`config.mk`:
```
export PLATFORM = asap7
export DESIGN_NAME = fetch_unit
export DESIGN_NICKNAME = d
export VERILOG_FILES = /design/src/rtl/fetch_pkg.sv /design/src/rtl/fetch_perf_cnt.sv /design/src/rtl/fetch_unit.sv
export SDC_FILE = /design/constraint.sdc
export NUM_CORES = 1
export LEC_CHECK = 0
export BUFFER_PORTS_ARGS = -buffer_cell BUFx4_ASAP7_75t_R
export CORE_MARGIN = 1.5
export CORE_UTILIZATION = 52
export CORNER = BC
export DETAILED_ROUTE_END_ITERATION = 10
export MAX_ROUTING_LAYER = M5
export PLACE_DENSITY = 0.84
export SLEW_MARGIN = 15
export SYNTH_ARGS = -nofsm -noshare
export SYNTH_HDL_FRONTEND = slang
export SYNTH_SLANG_ARGS = --single-unit
```
`constraint.sdc`:
```
# times in ps, capacitances in fF
create_clock -name clk -period 420 [get_ports clk]
set_input_delay 21 -clock clk [delete_from_list [all_inputs] [get_ports clk]]
set_output_delay 21 -clock clk [all_outputs]
set_load 0.5 [all_outputs]
```
`src/rtl/fetch_pkg.sv`:
```
// fetch_pkg: shared widths, default reset PC and fault-state type for the fetch stage.
package fetch_pkg;
  localparam int PC_W = 32;
  localparam int INSTR_BYTES = 4;
  localparam logic [PC_W-1:0] DEFAULT_RESET_PC = '0;
  typedef enum logic {FETCH_RUN, FETCH_FAULT} fetch_state_t;
endpackage

```
`src/rtl/fetch_perf_cnt.sv`:
```
// fetch_perf_cnt: wrapping counters of issued fetches and decode-stalled valid cycles.
module fetch_perf_cnt (
  input  logic        clk,
  input  logic        rst,
  input  logic        fetch_en,
  input  logic        stall_hit,
  output logic [31:0] perf_fetched,
  output logic [31:0] perf_stall_cycles
);
  logic [31:0] fetched_q, fetched_d, stalls_q, stalls_d;
  always_comb begin
    fetched_d = fetch_en ? fetched_q + 32'd1 : fetched_q;
    stalls_d = stall_hit ? stalls_q + 32'd1 : stalls_q;
  end
  always_ff @(posedge clk) begin
    if (rst) begin
      fetched_q <= '0;
      stalls_q <= '0;
    end else begin
      fetched_q <= fetched_d;
      stalls_q <= stalls_d;
    end
  end
  assign perf_fetched = fetched_q;
  assign perf_stall_cycles = stalls_q;
endmodule

```
`src/rtl/fetch_unit.sv`:
```
// fetch_unit: PC owner and IF/ID tagger for a one-cycle-latency instruction memory.
// Define FETCH_PERF_CNT_EN to add the perf_fetched / perf_stall_cycles counters.
module fetch_unit
  import fetch_pkg::*;
#(
  parameter logic [31:0] RESET_PC = DEFAULT_RESET_PC,
  parameter int unsigned IMEM_BYTES = 32
) (
  input  logic        clk,
  input  logic        rst,
  input  logic        stall,
  input  logic        redirect,
  input  logic [31:0] redirect_pc,
  output logic [31:0] addr,
  output logic        EnIM,
  output logic [31:0] id_pc,
  output logic        id_valid,
  output logic        fetch_fault
`ifdef FETCH_PERF_CNT_EN
  ,
  output logic [31:0] perf_fetched,
  output logic [31:0] perf_stall_cycles
`endif
);
  localparam int AW = PC_W + 1;
  logic [PC_W-1:0] pc_q, pc_d, id_pc_q, id_pc_d;
  logic id_valid_q, id_valid_d;
  fetch_state_t state_q, state_d;
  logic [AW-1:0] pc_end;
  logic in_range;
  // widened so a PC near 2^32 cannot wrap into range
  assign pc_end = {1'b0, pc_q} + AW'(INSTR_BYTES);
  assign in_range = pc_end <= AW'(IMEM_BYTES);
  always_comb begin
    EnIM = !rst && !redirect && !stall && state_q == FETCH_RUN && in_range;
    pc_d = pc_q;
    id_pc_d = id_pc_q;
    id_valid_d = id_valid_q;
    state_d = state_q;
    if (redirect) begin
      pc_d = {redirect_pc[31:2], 2'b00};
      id_valid_d = 1'b0;
      state_d = FETCH_RUN;
    end else if (state_q == FETCH_FAULT) begin
      id_valid_d = 1'b0;
    end else if (!stall) begin
      pc_d = in_range ? pc_q + PC_W'(INSTR_BYTES) : pc_q;
      id_pc_d = in_range ? pc_q : id_pc_q;
      id_valid_d = in_range;
      state_d = in_range ? FETCH_RUN : FETCH_FAULT;
    end
  end
  always_ff @(posedge clk) begin
    if (rst) begin
      pc_q <= RESET_PC;
      id_pc_q <= '0;
      id_valid_q <= 1'b0;
      state_q <= FETCH_RUN;
    end else begin
      pc_q <= pc_d;
      id_pc_q <= id_pc_d;
      id_valid_q <= id_valid_d;
      state_q <= state_d;
    end
  end
  assign addr = pc_q;
  assign id_pc = id_pc_q;
  assign id_valid = id_valid_q;
  assign fetch_fault = state_q == FETCH_FAULT;
`ifdef FETCH_PERF_CNT_EN
  fetch_perf_cnt u_perf (
    .clk               (clk),
    .rst               (rst),
    .fetch_en          (EnIM),
    .stall_hit         (stall && id_valid_q),
    .perf_fetched      (perf_fetched),
    .perf_stall_cycles (perf_stall_cycles)
  );
`endif
endmodule

```
* Yosys cells after proc, flatten, opt, wreduce, memory -nomap -nowiden
Cells that the tools add are included.
** Word-level totals
- Logic and storage cells :: 33
- Bits in registers :: 66
- Input bits :: 36
- Output and inout bits :: 67
** Operators by class
- Magnitude comparators :: 1
- Equality and inequality tests :: 2
- Multiplexer cells :: 7
- Reduce and logical (&&, ||, !) cells :: 13
- Bitwise gates (word level) :: 3
- Add/sub/neg operators :: 2
** Operators by type and width (count)
- $mux W32 :: 4
- $add A32 B3 Y33 const B :: 1
- $le A33 B6 Y1 const B :: 1
- $add A32 B3 Y32 const B :: 1
- $reduce_and A3 Y1 :: 2
- $logic_and A1 B1 Y1 :: 4
- $reduce_and A4 Y1 :: 1
- $logic_not A1 Y1 :: 3
- $mux W1 :: 3
- $not A1 Y1 :: 3
- $reduce_or A3 Y1 :: 1
- $ne A2 B1 Y1 const B :: 1
- $ne A2 B2 Y1 const B :: 1
- $reduce_bool A2 Y1 :: 1
- $reduce_or A2 Y1 :: 1

* Depth between registers and ports, before layout
Gate-level depths: netlist (run 1).
- Depth in word-level cells :: 6
- Depth in mapped cells :: 12
- Depth with buffers taken out :: 8

* Least setup slack after synthesis (run 1)
No wires, ideal clock.
- Kind :: reg-to-reg
- Start :: register pc_q[3], in the netlist addr[3]
- End :: register id_pc_q[10], in the netlist id_pc[10]
- Stages on the path, launching flop included :: 12
- Slack :: 99.7 ps
- Data required time :: 409.0 ps
- Period minus slack after synthesis :: 320.3 ps
- Arrival time :: 309.3 ps
- Library setup time :: 11.0 ps
- Path buffers :: 3
- Cell sequence :: DFFHQNx1 > OR4x1 > OR3x1 > BUFx6f > OR4x1 > XNOR2x1 > AND5x1 > AND4x2 > OR2x2 > BUFx12f > BUFx12f > NOR2x2
** Between the ends
- Longest elaborated chain between the ends :: 3
** RTL lines
- from (decl) :: line fetch_unit.sv:26 : logic [PC_W-1:0] pc_q, pc_d, id_pc_q, id_pc_d;
- from (signal assigned) :: line fetch_unit.sv:60 : pc_q <= pc_d;
- $add A32 B3 Y33 :: line fetch_unit.sv:32 : assign pc_end = {1'b0, pc_q} + AW'(INSTR_BYTES);
- $le A33 B6 Y1 :: line fetch_unit.sv:33 : assign in_range = pc_end <= AW'(IMEM_BYTES);
- $reduce_and A4 Y1 (no line)
- to (signal assigned) :: line fetch_unit.sv:61 : id_pc_q <= id_pc_d;
- to (decl) :: line fetch_unit.sv:26
No other way between the ends.
A chain may end at the register's enable or synchronous reset.

* Final worst setup path (run 1)
- Start :: register pc_q[3], in the netlist addr[3]
- End :: output EnIM
** Between the ends
- Longest elaborated chain between the ends :: 3
** RTL lines
- $add A32 B3 Y33 :: line fetch_unit.sv:32
- $le A33 B6 Y1 :: line fetch_unit.sv:33
- $logic_and A1 B1 Y1 :: line fetch_unit.sv:35 : EnIM = !rst && !redirect && !stall && state_q == FETCH_RUN && in_range;
- to (decl) :: line fetch_unit.sv:15 : output logic EnIM,
No other way between the ends.

==> Implementation_results.wiki, run 1 <==
{| class="wikitable"
! Metric !! Value
|-
| Part of the total power dissipated in sequential elements || 0.463
|-
| Post-layout instance count excluding filler cells || 504
|-
| Maximum clock path buffer count || 2
|-
| Vias in the first global route || 3068
|-
| Horizontal die dimension || 12.0 µm
|-
| Core Region || 77.4 µm²
|-
| Row Count || 32
|-
| GP Congestion || 0.569
|-
| Fmax || 2.64 GHz
|-
| Fraction of the core area covered by cells at the end of the flow || 0.725
|-
| M3 wirelength from detailed routing || 397 µm
|-
| Post-layout worst setup margin || 41.3 ps
|-
| Total Negative Setup Slacks || 0 ps
|-
| Slowest stage cell on the critical path || DFFHQNx1_ASAP7_75t_R
|-
| Delay of the slowest critical-path stage || 56 ps
|-
| M2 wire length || 336 µm
|-
| Max-Cap Viols || 0
|-
| Leading post-synthesis cells by cell area || DFFHQNx1_ASAP7_75t_R, NOR2x2_ASAP7_75t_R, INVx1_ASAP7_75t_R, AO32x1_ASAP7_75t_R, NOR2x1_ASAP7_75t_R
|-
| Number of sinks driven by the clock tree || 62
|-
| Transition time of the tightest slew-check pin || 134 ps
|-
| Critical path endpoint category || output port
|-
| Number of instances resized during post-cts repair || 0
|-
| Remaining DRCs || 0
|-
| Overflow left after global routing || 0
|-
| Dominant cell type by area after synthesis || DFFHQNx1_ASAP7_75t_R
|-
| Number of antenna repair diodes || 0
|-
| Minimum setup slack among reg-to-reg paths || 53 ps
|-
| Category of the worst setup path launch point || register
|-
| FF+latch count, synth || 62
|-
| Fraction of the yosys area taken by sequential cells || 0.427
|-
| Worst Hold Class || primary input to register
|-
| Share of the synthesized area in the top cell type || 0.427
|-
| Maximum number of pins on one net before global-route repair || 39
|-
| DIE AREA || 145 µm²
|-
| Die Ht || 12.0 µm
|-
| Fraction of final layout cells with drive strength greater than 1 || 0.434
|-
| Overall track demand over capacity in global routing || 0.0972
|-
| Final antenna-violating net count || 0
|-
| Cell Count Post-Placement || 464
|-
| Count of synthesis-stage warnings from yosys || 1
|-
| Clock tree from TritonCTS || built
|-
| Unrepaired setup endpoints after global routing || no
|-
| Run status || complete, no violations
|-
| Bufs and invs on worst path || 1
|-
| CTS Hold Buffers Added || 24
|-
| Time the final worst path needs with I/O delays and setup || 379 ps
|-
| DRC violation total after the first TritonRoute iteration || 73
|-
| Total count of hold-check failures in the final report || 0
|-
| DR vias || 3121
|-
| Number of buffers inserted by port buffering || 96
|-
| Clock network power share || 0.397
|-
| Most frequent standard cell in the layout excluding fill and tap cells || BUFx4_ASAP7_75t_R
|-
| H-tree depth reported by CTS || 3
|-
| Uppermost metal layer occupied by signal nets || M5
|-
| Vias/cell || 6.19
|-
| Avg WL per Cell || 1.75 µm
|-
| Total I/O pin count || 103
|-
| Data arrival, critical path || 358 ps
|-
| TritonCTS buffer count || 9
|-
| Critical Path Most Common Cell || OR4x1_ASAP7_75t_R
|-
| Final clock period utilization by the worst path || 0.902
|-
| Most frequent cells in the layout || BUFx4_ASAP7_75t_R, INVx1_ASAP7_75t_R, DFFHQNx1_ASAP7_75t_R, BUFx2_ASAP7_75t_R, AO32x1_ASAP7_75t_R
|-
| Fraction of power consumed by combinational cells || 0.139
|-
| Req. time, crit path || 399 ps
|-
| Largest fanout of any net on the critical path || 7
|-
| Clock transition time at the flip-flop clock pins of the worst setup and hold paths || 25 ps
|-
| First-pass GRT wire length || 1430 µm
|-
| Drt total wl || 881 µm
|-
| Final number of max-transition violations || 0
|-
| Cell Pwr Density || 9110 nW/µm²
|-
| NetSw || 0.125 mW
|-
| Number of iterations in the first detailed-routing pass || 3
|-
| Worst setup slack after placement || 53.4 ps
|-
| Net total in the final layout || 471
|-
| Category of the critical setup timing path || register to output port
|-
| Relative area change from synthesis to final layout || 32.6%
|-
| Design internal power || 0.387 mW
|-
| Mapped Cells || 318
|-
| Leakage dissipation || 33.5 nW
|-
| Total M4 wirelength after detailed routing || 101 µm
|-
| Cell area after technology mapping || 42.3 µm²
|-
| Count of unique library cells instantiated by Yosys || 38
|-
| Cell-by-cell listing of the critical path || OR4x1, OR3x1, OR4x1, XNOR2x1, AND4x1, AND3x2, AND2x2, BUFx4
|-
| Post-CTS setup buffer count || 0
|-
| Syn_area_per_cell || 0.133 µm²
|-
| Initial Utilization || 0.547
|-
| Post-detailed-placement half-perimeter wirelength || 680 µm
|-
| Switching fraction of total power || 0.244
|-
| Setup violations, final || 0
|-
| Dominant delay contributor by cell family on the critical path || simple AND/OR/NAND/NOR gates
|-
| Worst vdd rail ir drop || 2680 µV
|-
| Clock network latency to the later pin of the worst-skew pair || 46 ps
|-
| Worst-case headroom to the max-slew limit || 0.581
|-
| Cell at the root of the clock tree || BUFx2_ASAP7_75t_R
|-
| Fin Clk Skew || 4.45 ps
|}
==> metal layers <==
metal / vias up / global-route usage
M1: 1288 / -
M2: 1595 / 0.156
M3: 195 / 0.139
M4: 43 / 0.0405
M5: 0 / 0.0325
M6: 0 / -
M7: - / -
==> sequential cells by signal, indices dropped and copies added (netlist names) <==
signal,count
addr,30
id_valid,1
id_pc,30
fetch_fault,1
==> area by class of cell <==
cell class / instances / area [µm²]
Tie cell: 4 / 0.175
Clock buffer: 14 / 1.91
Timing Repair Buffer: 122 / 11.8
Fill cell: 415 / 21.3
Inverter: 68 / 2.97
Tap cell: 64 / 1.87
Sequential cell: 62 / 18.1
Clock inverter: 2 / 0.175
Multi-Input combinational cell: 168 / 19.1
==> power groups by stage <==
| stage | clock network (mW) | logic, mW | registers, mW |
|---|---|---|---|
| 6_report | 0.203 | 0.0713 | 0.237 |
| 5_1_grt | 0.212 | 0.0748 | 0.238 |
| 4_1_cts | 0.204 | 0.0715 | 0.237 |
| 3_5_place_dp | 0 | 0.0663 | 0.246 |
| 3_3_place_gp | 0 | 0.0658 | 0.246 |
| 2_1_floorplan | 0 | 0.0450 | 0.244 |
==> path summary, 6_finish.rpt <==
check / startpoint / endpoint / depth (start not counted)
max: addr[3]$_SDFFE_PP0P_ / EnIM / 8
min: stall / id_valid$_SDFFE_PP0N_ / 3
max reg2reg: addr[3]$_SDFFE_PP0P_ / addr[24]$_SDFFE_PP0P_ / 8
min reg2reg: id_pc[7]$_SDFFE_PP0P_ / id_pc[7]$_SDFFE_PP0P_ / 1
==> worst register-to-register path: stages, from the launching register on <==
cell	delay [ps]
DFFHQNx1_ASAP7_75t_R	56
OR4x1_ASAP7_75t_R	48
OR3x1_ASAP7_75t_R	51
OR4x1_ASAP7_75t_R	42
XNOR2x1_ASAP7_75t_R	15
AND4x1_ASAP7_75t_R	36
AND3x2_ASAP7_75t_R	33
NOR2x1_ASAP7_75t_R	43
AO32x1_ASAP7_75t_R	44
==> kinds of logic after synthesis <==
group | after synthesis | share of synthesized area
DFF | 62 | 0.427
xor gates and xnor gates | 4 | 0.0155
AOI/OAI and AO/OA | 58 | 0.165
and+or+nand+nor | 106 | 0.272
buffers and inverters | 87 | 0.120
other | 1 | 0.00103
==> Yosys cell counts <==
cell type             number
NOR2x1_ASAP7_75t_R        17
AND3x1_ASAP7_75t_R         5
AO221x1_ASAP7_75t_R        1
AOI211x1_ASAP7_75t_R       5
NAND2x1_ASAP7_75t_R        6
OR3x4_ASAP7_75t_R          1
BUFx2_ASAP7_75t_R         14
OR4x1_ASAP7_75t_R          8
NAND3x1_ASAP7_75t_R        4
DFFHQNx1_ASAP7_75t_R      62
OR2x2_ASAP7_75t_R          6
OR5x1_ASAP7_75t_R          3
XNOR2x1_ASAP7_75t_R        1
NOR3x1_ASAP7_75t_R         1
BUFx12f_ASAP7_75t_R        3
AO21x1_ASAP7_75t_R        12
OA21x2_ASAP7_75t_R         4
AND5x1_ASAP7_75t_R         3
NOR2x2_ASAP7_75t_R        21
OAI21x1_ASAP7_75t_R        4
XNOR2x2_ASAP7_75t_R        3
AO22x1_ASAP7_75t_R         2
TIELOx1_ASAP7_75t_R        1
OR3x1_ASAP7_75t_R         12
BUFx6f_ASAP7_75t_R         2
INVx1_ASAP7_75t_R         68
NOR3x2_ASAP7_75t_R         1
AND4x2_ASAP7_75t_R         1
AOI22x1_ASAP7_75t_R        1
AO222x2_ASAP7_75t_R        1
OA31x2_ASAP7_75t_R         1
OA211x2_ASAP7_75t_R        1
AOI21x1_ASAP7_75t_R        1
AND4x1_ASAP7_75t_R         4
AND2x2_ASAP7_75t_R        12
AND3x2_ASAP7_75t_R         1
AO32x1_ASAP7_75t_R        24
AOI221x1_ASAP7_75t_R       1
==> through the flow <==
stage	total power [mW]	hold slack, ps	cell area [µm²]
after floorplan	0.289	21.9	42.5
after global placement	0.311	37.1	52.3
after detailed placement	0.312	36.9	52.3
after CTS	0.513	2.44	56.2
after global routing	0.524	0.120	56.2
final	0.512	3.00	56.2
(Power assumes the default switching activity.)
==> inputs of run 2 (changes only) <==
--- a/config.mk
+++ b/config.mk
@@ -12,6 +12,7 @@
 export DETAILED_ROUTE_END_ITERATION = 10
 export MAX_ROUTING_LAYER = M5
 export PLACE_DENSITY = 0.84
+export REMOVE_ABC_BUFFERS = 1
 export SLEW_MARGIN = 15
 export SYNTH_ARGS = -nofsm -noshare
 export SYNTH_HDL_FRONTEND = slang
==> run 2 against run 1 <==
Net effect:
- cell count grew 0.20%
- count of clock-buffer cells in the layout shrank 1
- sequential share of layout area grew 0.17 points
- clock power shrank 15%
- clock skew shrank 0.61 ps
- via count grew 3.4%
- critical path type unchanged
- highest routed layer unchanged
==> Implementation_results.wiki, run 2 (synthesized netlist as in run 1, its figures left out) <==
{| class="wikitable"
! Metric !! Value
|-
| Run status || complete, no violations
|-
| GP Congestion || 0.584 (+2.7%)
|-
| NetSw || 0.125 mW (+0.56%)
|-
| Die Ht || 12.0 µm (unchanged)
|-
| Initial Utilization || 0.547 (unchanged)
|-
| Core Region || 77.4 µm² (unchanged)
|-
| Overflow left after global routing || 0 (unchanged)
|-
| Vias in the first global route || 3121 (+1.7%)
|-
| Hold path cells || 3 (unchanged)
|-
| M2 wire length || 311 µm (-7.4%)
|-
| First-pass GRT wire length || 1440 µm (+0.49%)
|-
| Cell at the root of the clock tree || BUFx2_ASAP7_75t_R
|-
| M2 Usage GRT || 0.151 (-0.00491)
|-
| H-tree depth reported by CTS || 3 (unchanged)
|-
| Req. time, crit path || 399 ps (about the same)
|-
| Drt total wl || 879 µm (-0.23%)
|-
| Unrepaired setup endpoints after global routing || no
|-
| Critical path endpoint category || output port
|-
| Vias/cell || 6.39 (+3.2%)
|-
| Time the final worst path needs with I/O delays and setup || 383 ps (+4.34 ps)
|-
| Clock tree from TritonCTS || built
|-
| Fraction of the core area covered by cells at the end of the flow || 0.721 (-0.00377)
|-
| Relative area change from synthesis to final layout || 32.0%
|-
| Number of sinks driven by the clock tree || 62 (unchanged)
|-
| Total M4 wirelength after detailed routing || 82 µm (-19%)
|-
| DIE AREA || 145 µm² (unchanged)
|-
| Total count of hold-check failures in the final report || 0 (unchanged)
|-
| Fmax || 2.61 GHz (-1.1%)
|-
| Category of the worst setup path launch point || register
|-
| DR vias || 3228 (+3.4%)
|-
| Worst vdd rail ir drop || 2360 µV (-12%)
|-
| Final antenna-violating net count || 0 (unchanged)
|-
| Most frequent cells in the layout || BUFx4_ASAP7_75t_R, INVx1_ASAP7_75t_R, DFFHQNx1_ASAP7_75t_R, BUFx2_ASAP7_75t_R, AO32x1_ASAP7_75t_R
|-
| Most frequent standard cell in the layout excluding fill and tap cells || BUFx4_ASAP7_75t_R
|-
| Maximum number of pins on one net before global-route repair || 39 (unchanged)
|-
| DRC violation total after the first TritonRoute iteration || 117 (+60%)
|-
| Global-route track usage on M3 || 0.148 (+0.00951)
|-
| Number of iterations in the first detailed-routing pass || 4 (+1)
|-
| TritonCTS buffer count || 9 (unchanged)
|-
| M3 wirelength from detailed routing || 419 µm (+5.5%)
|-
| Clock transition time at the flip-flop clock pins of the worst setup and hold paths || 25 ps (about the same)
|-
| Design internal power || 0.355 mW (-8.3%)
|-
| GRT Max-Usage Layer || M2
|-
| Number of buffers inserted by port buffering || 96 (unchanged)
|-
| Total Negative Setup Slacks || 0 ps (unchanged)
|-
| Number of antenna repair diodes || 0 (unchanged)
|-
| Part of the total power dissipated in sequential elements || 0.493 (+0.030)
|-
| Overall track demand over capacity in global routing || 0.0981 (+0.000891)
|-
| Final number of max-transition violations || 0 (unchanged)
|-
| Post-detailed-placement half-perimeter wirelength || 692 µm (+1.8%)
|-
| Cell Pwr Density || 8600 nW/µm² (-5.6%)
|-
| Clock network latency to the later pin of the worst-skew pair || 46 ps (about the same)
|-
| Worst Hold Class || primary input to register
|-
| Switching fraction of total power || 0.261 (+0.0173)
|-
| Avg WL per Cell || 1.74 µm (-0.42%)
|-
| Max-Cap Viols || 0 (unchanged)
|-
| Category of the critical setup timing path || register to output port
|-
| Leakage dissipation || 33.2 nW (-1.1%)
|-
| M4 GRT Util || 0.0278 (-0.0127)
|-
| Fin Clk Skew || 3.84 ps (-0.607 ps)
|-
| Row Count || 32 (unchanged)
|-
| Fraction of final layout cells with drive strength greater than 1 || 0.435 (+0.00128)
|-
| Largest fanout of any net on the critical path || 7 (unchanged)
|-
| Total I/O pin count || 103 (unchanged)
|-
| Horizontal die dimension || 12.0 µm (unchanged)
|-
| Remaining DRCs || 0 (unchanged)
|-
| Maximum clock path buffer count || 2 (unchanged)
|-
| Clock network power share || 0.358 (-0.039)
|-
| Fraction of power consumed by combinational cells || 0.149 (+0.010)
|-
| Setup violations, final || 0 (unchanged)
|-
| Data arrival, critical path || 362 ps (+4 ps)
|-
| Final clock period utilization by the worst path || 0.912 (+0.0103)
|-
| Transition time of the tightest slew-check pin || 131 ps (-2.98 ps)
|-
| Path depth of the worst reg2reg path || 8 (unchanged)
|-
| Net total in the final layout || 472 (+0.21%)
|-
| Worst-case headroom to the max-slew limit || 0.590 (+0.00930)
|}
[run 2: changes by cell type in the layout (fill, tap and decap cells not counted)]
cell,change
BUFx4f_ASAP7_75t_R,-1
BUFx3_ASAP7_75t_R,+1
BUFx2_ASAP7_75t_R,+1
INVx5_ASAP7_75t_R,+1
BUFx24_ASAP7_75t_R,-1
[run 2: path summary, 6_finish.rpt]
| path | from | endpoint | slack [ps] |
|---|---|---|---|
| setup / recovery | addr[3]$_SDFFE_PP0P_ | EnIM | 37 |
| hold / removal | stall | id_valid$_SDFFE_PP0N_ | 2 |
| setup reg to reg | addr[3]$_SDFFE_PP0P_ | addr[9]$_SDFFE_PP0P_ | 50 |
| hold reg to reg | id_pc[31]$_SDFFE_PP0P_ | id_pc[31]$_SDFFE_PP0P_ | 38 |
[run 2: what timing repair did]
action,in CTS,in global routing
gates resized for setup,0,0
hold endpoints to repair,27,0
hold buffers,24,0
setup buffers,0,0
setup endpoints to repair,0,0
[run 2: metal layers]
layer,share of wire,up-vias
M1,-,1291
M2,0.35,1636
M3,0.48,228
M4,0.093,73
M5,0.075,0
M6,0,0
M7,0,-
[run 2: final cells by class]
| type | count | area (µm²) |
|---|---|---|
| fillers | 395 | 21.6 |
| tie cells | 4 | 0.175 |
| inverters | 68 | 2.97 |
| clock buffers | 13 | 1.43 |
| repair buffers | 123 | 11.9 |
| clock inverters | 3 | 0.277 |
| flip-flops and latches | 62 | 18.1 |
| well taps | 64 | 1.87 |
| multi-input cells | 168 | 19.1 |
[run 2: power by group through the flow]
stage                     registers (mW)  logic [mW]  clock network (mW)
final                              0.237      0.0715               0.172
after global routing               0.238      0.0748               0.181
after CTS                          0.237      0.0717               0.173
after detailed placement           0.246      0.0666                   0
after global placement             0.246      0.0659                   0
after floorplan                    0.245      0.0360                   0
[run 2: stage by stage]
step	cell area [µm²]	cells	setup WS [ps]	hold slack (ps)	power [mW]
global placement	52.4	465	57.0	36.8	0.311
global route	55.9	505	30.1	1.03	0.493
detailed placement	52.4	465	54.2	37.0	0.312
floorplan	40.4	302	38.7	16.3	0.281
finish	55.9	505	37.0	2.19	0.480
CTS	55.9	505	40.3	1.55	0.482
[run 2: worst max-delay path: stages, from the launching register on]
cell	delay [ps]
DFFHQNx1_ASAP7_75t_R	57
OR4x1_ASAP7_75t_R	47
OR3x1_ASAP7_75t_R	49
OR4x1_ASAP7_75t_R	40
XNOR2x1_ASAP7_75t_R	16
AND4x1_ASAP7_75t_R	36
AND3x2_ASAP7_75t_R	34
AND2x2_ASAP7_75t_R	17
BUFx4_ASAP7_75t_R	16
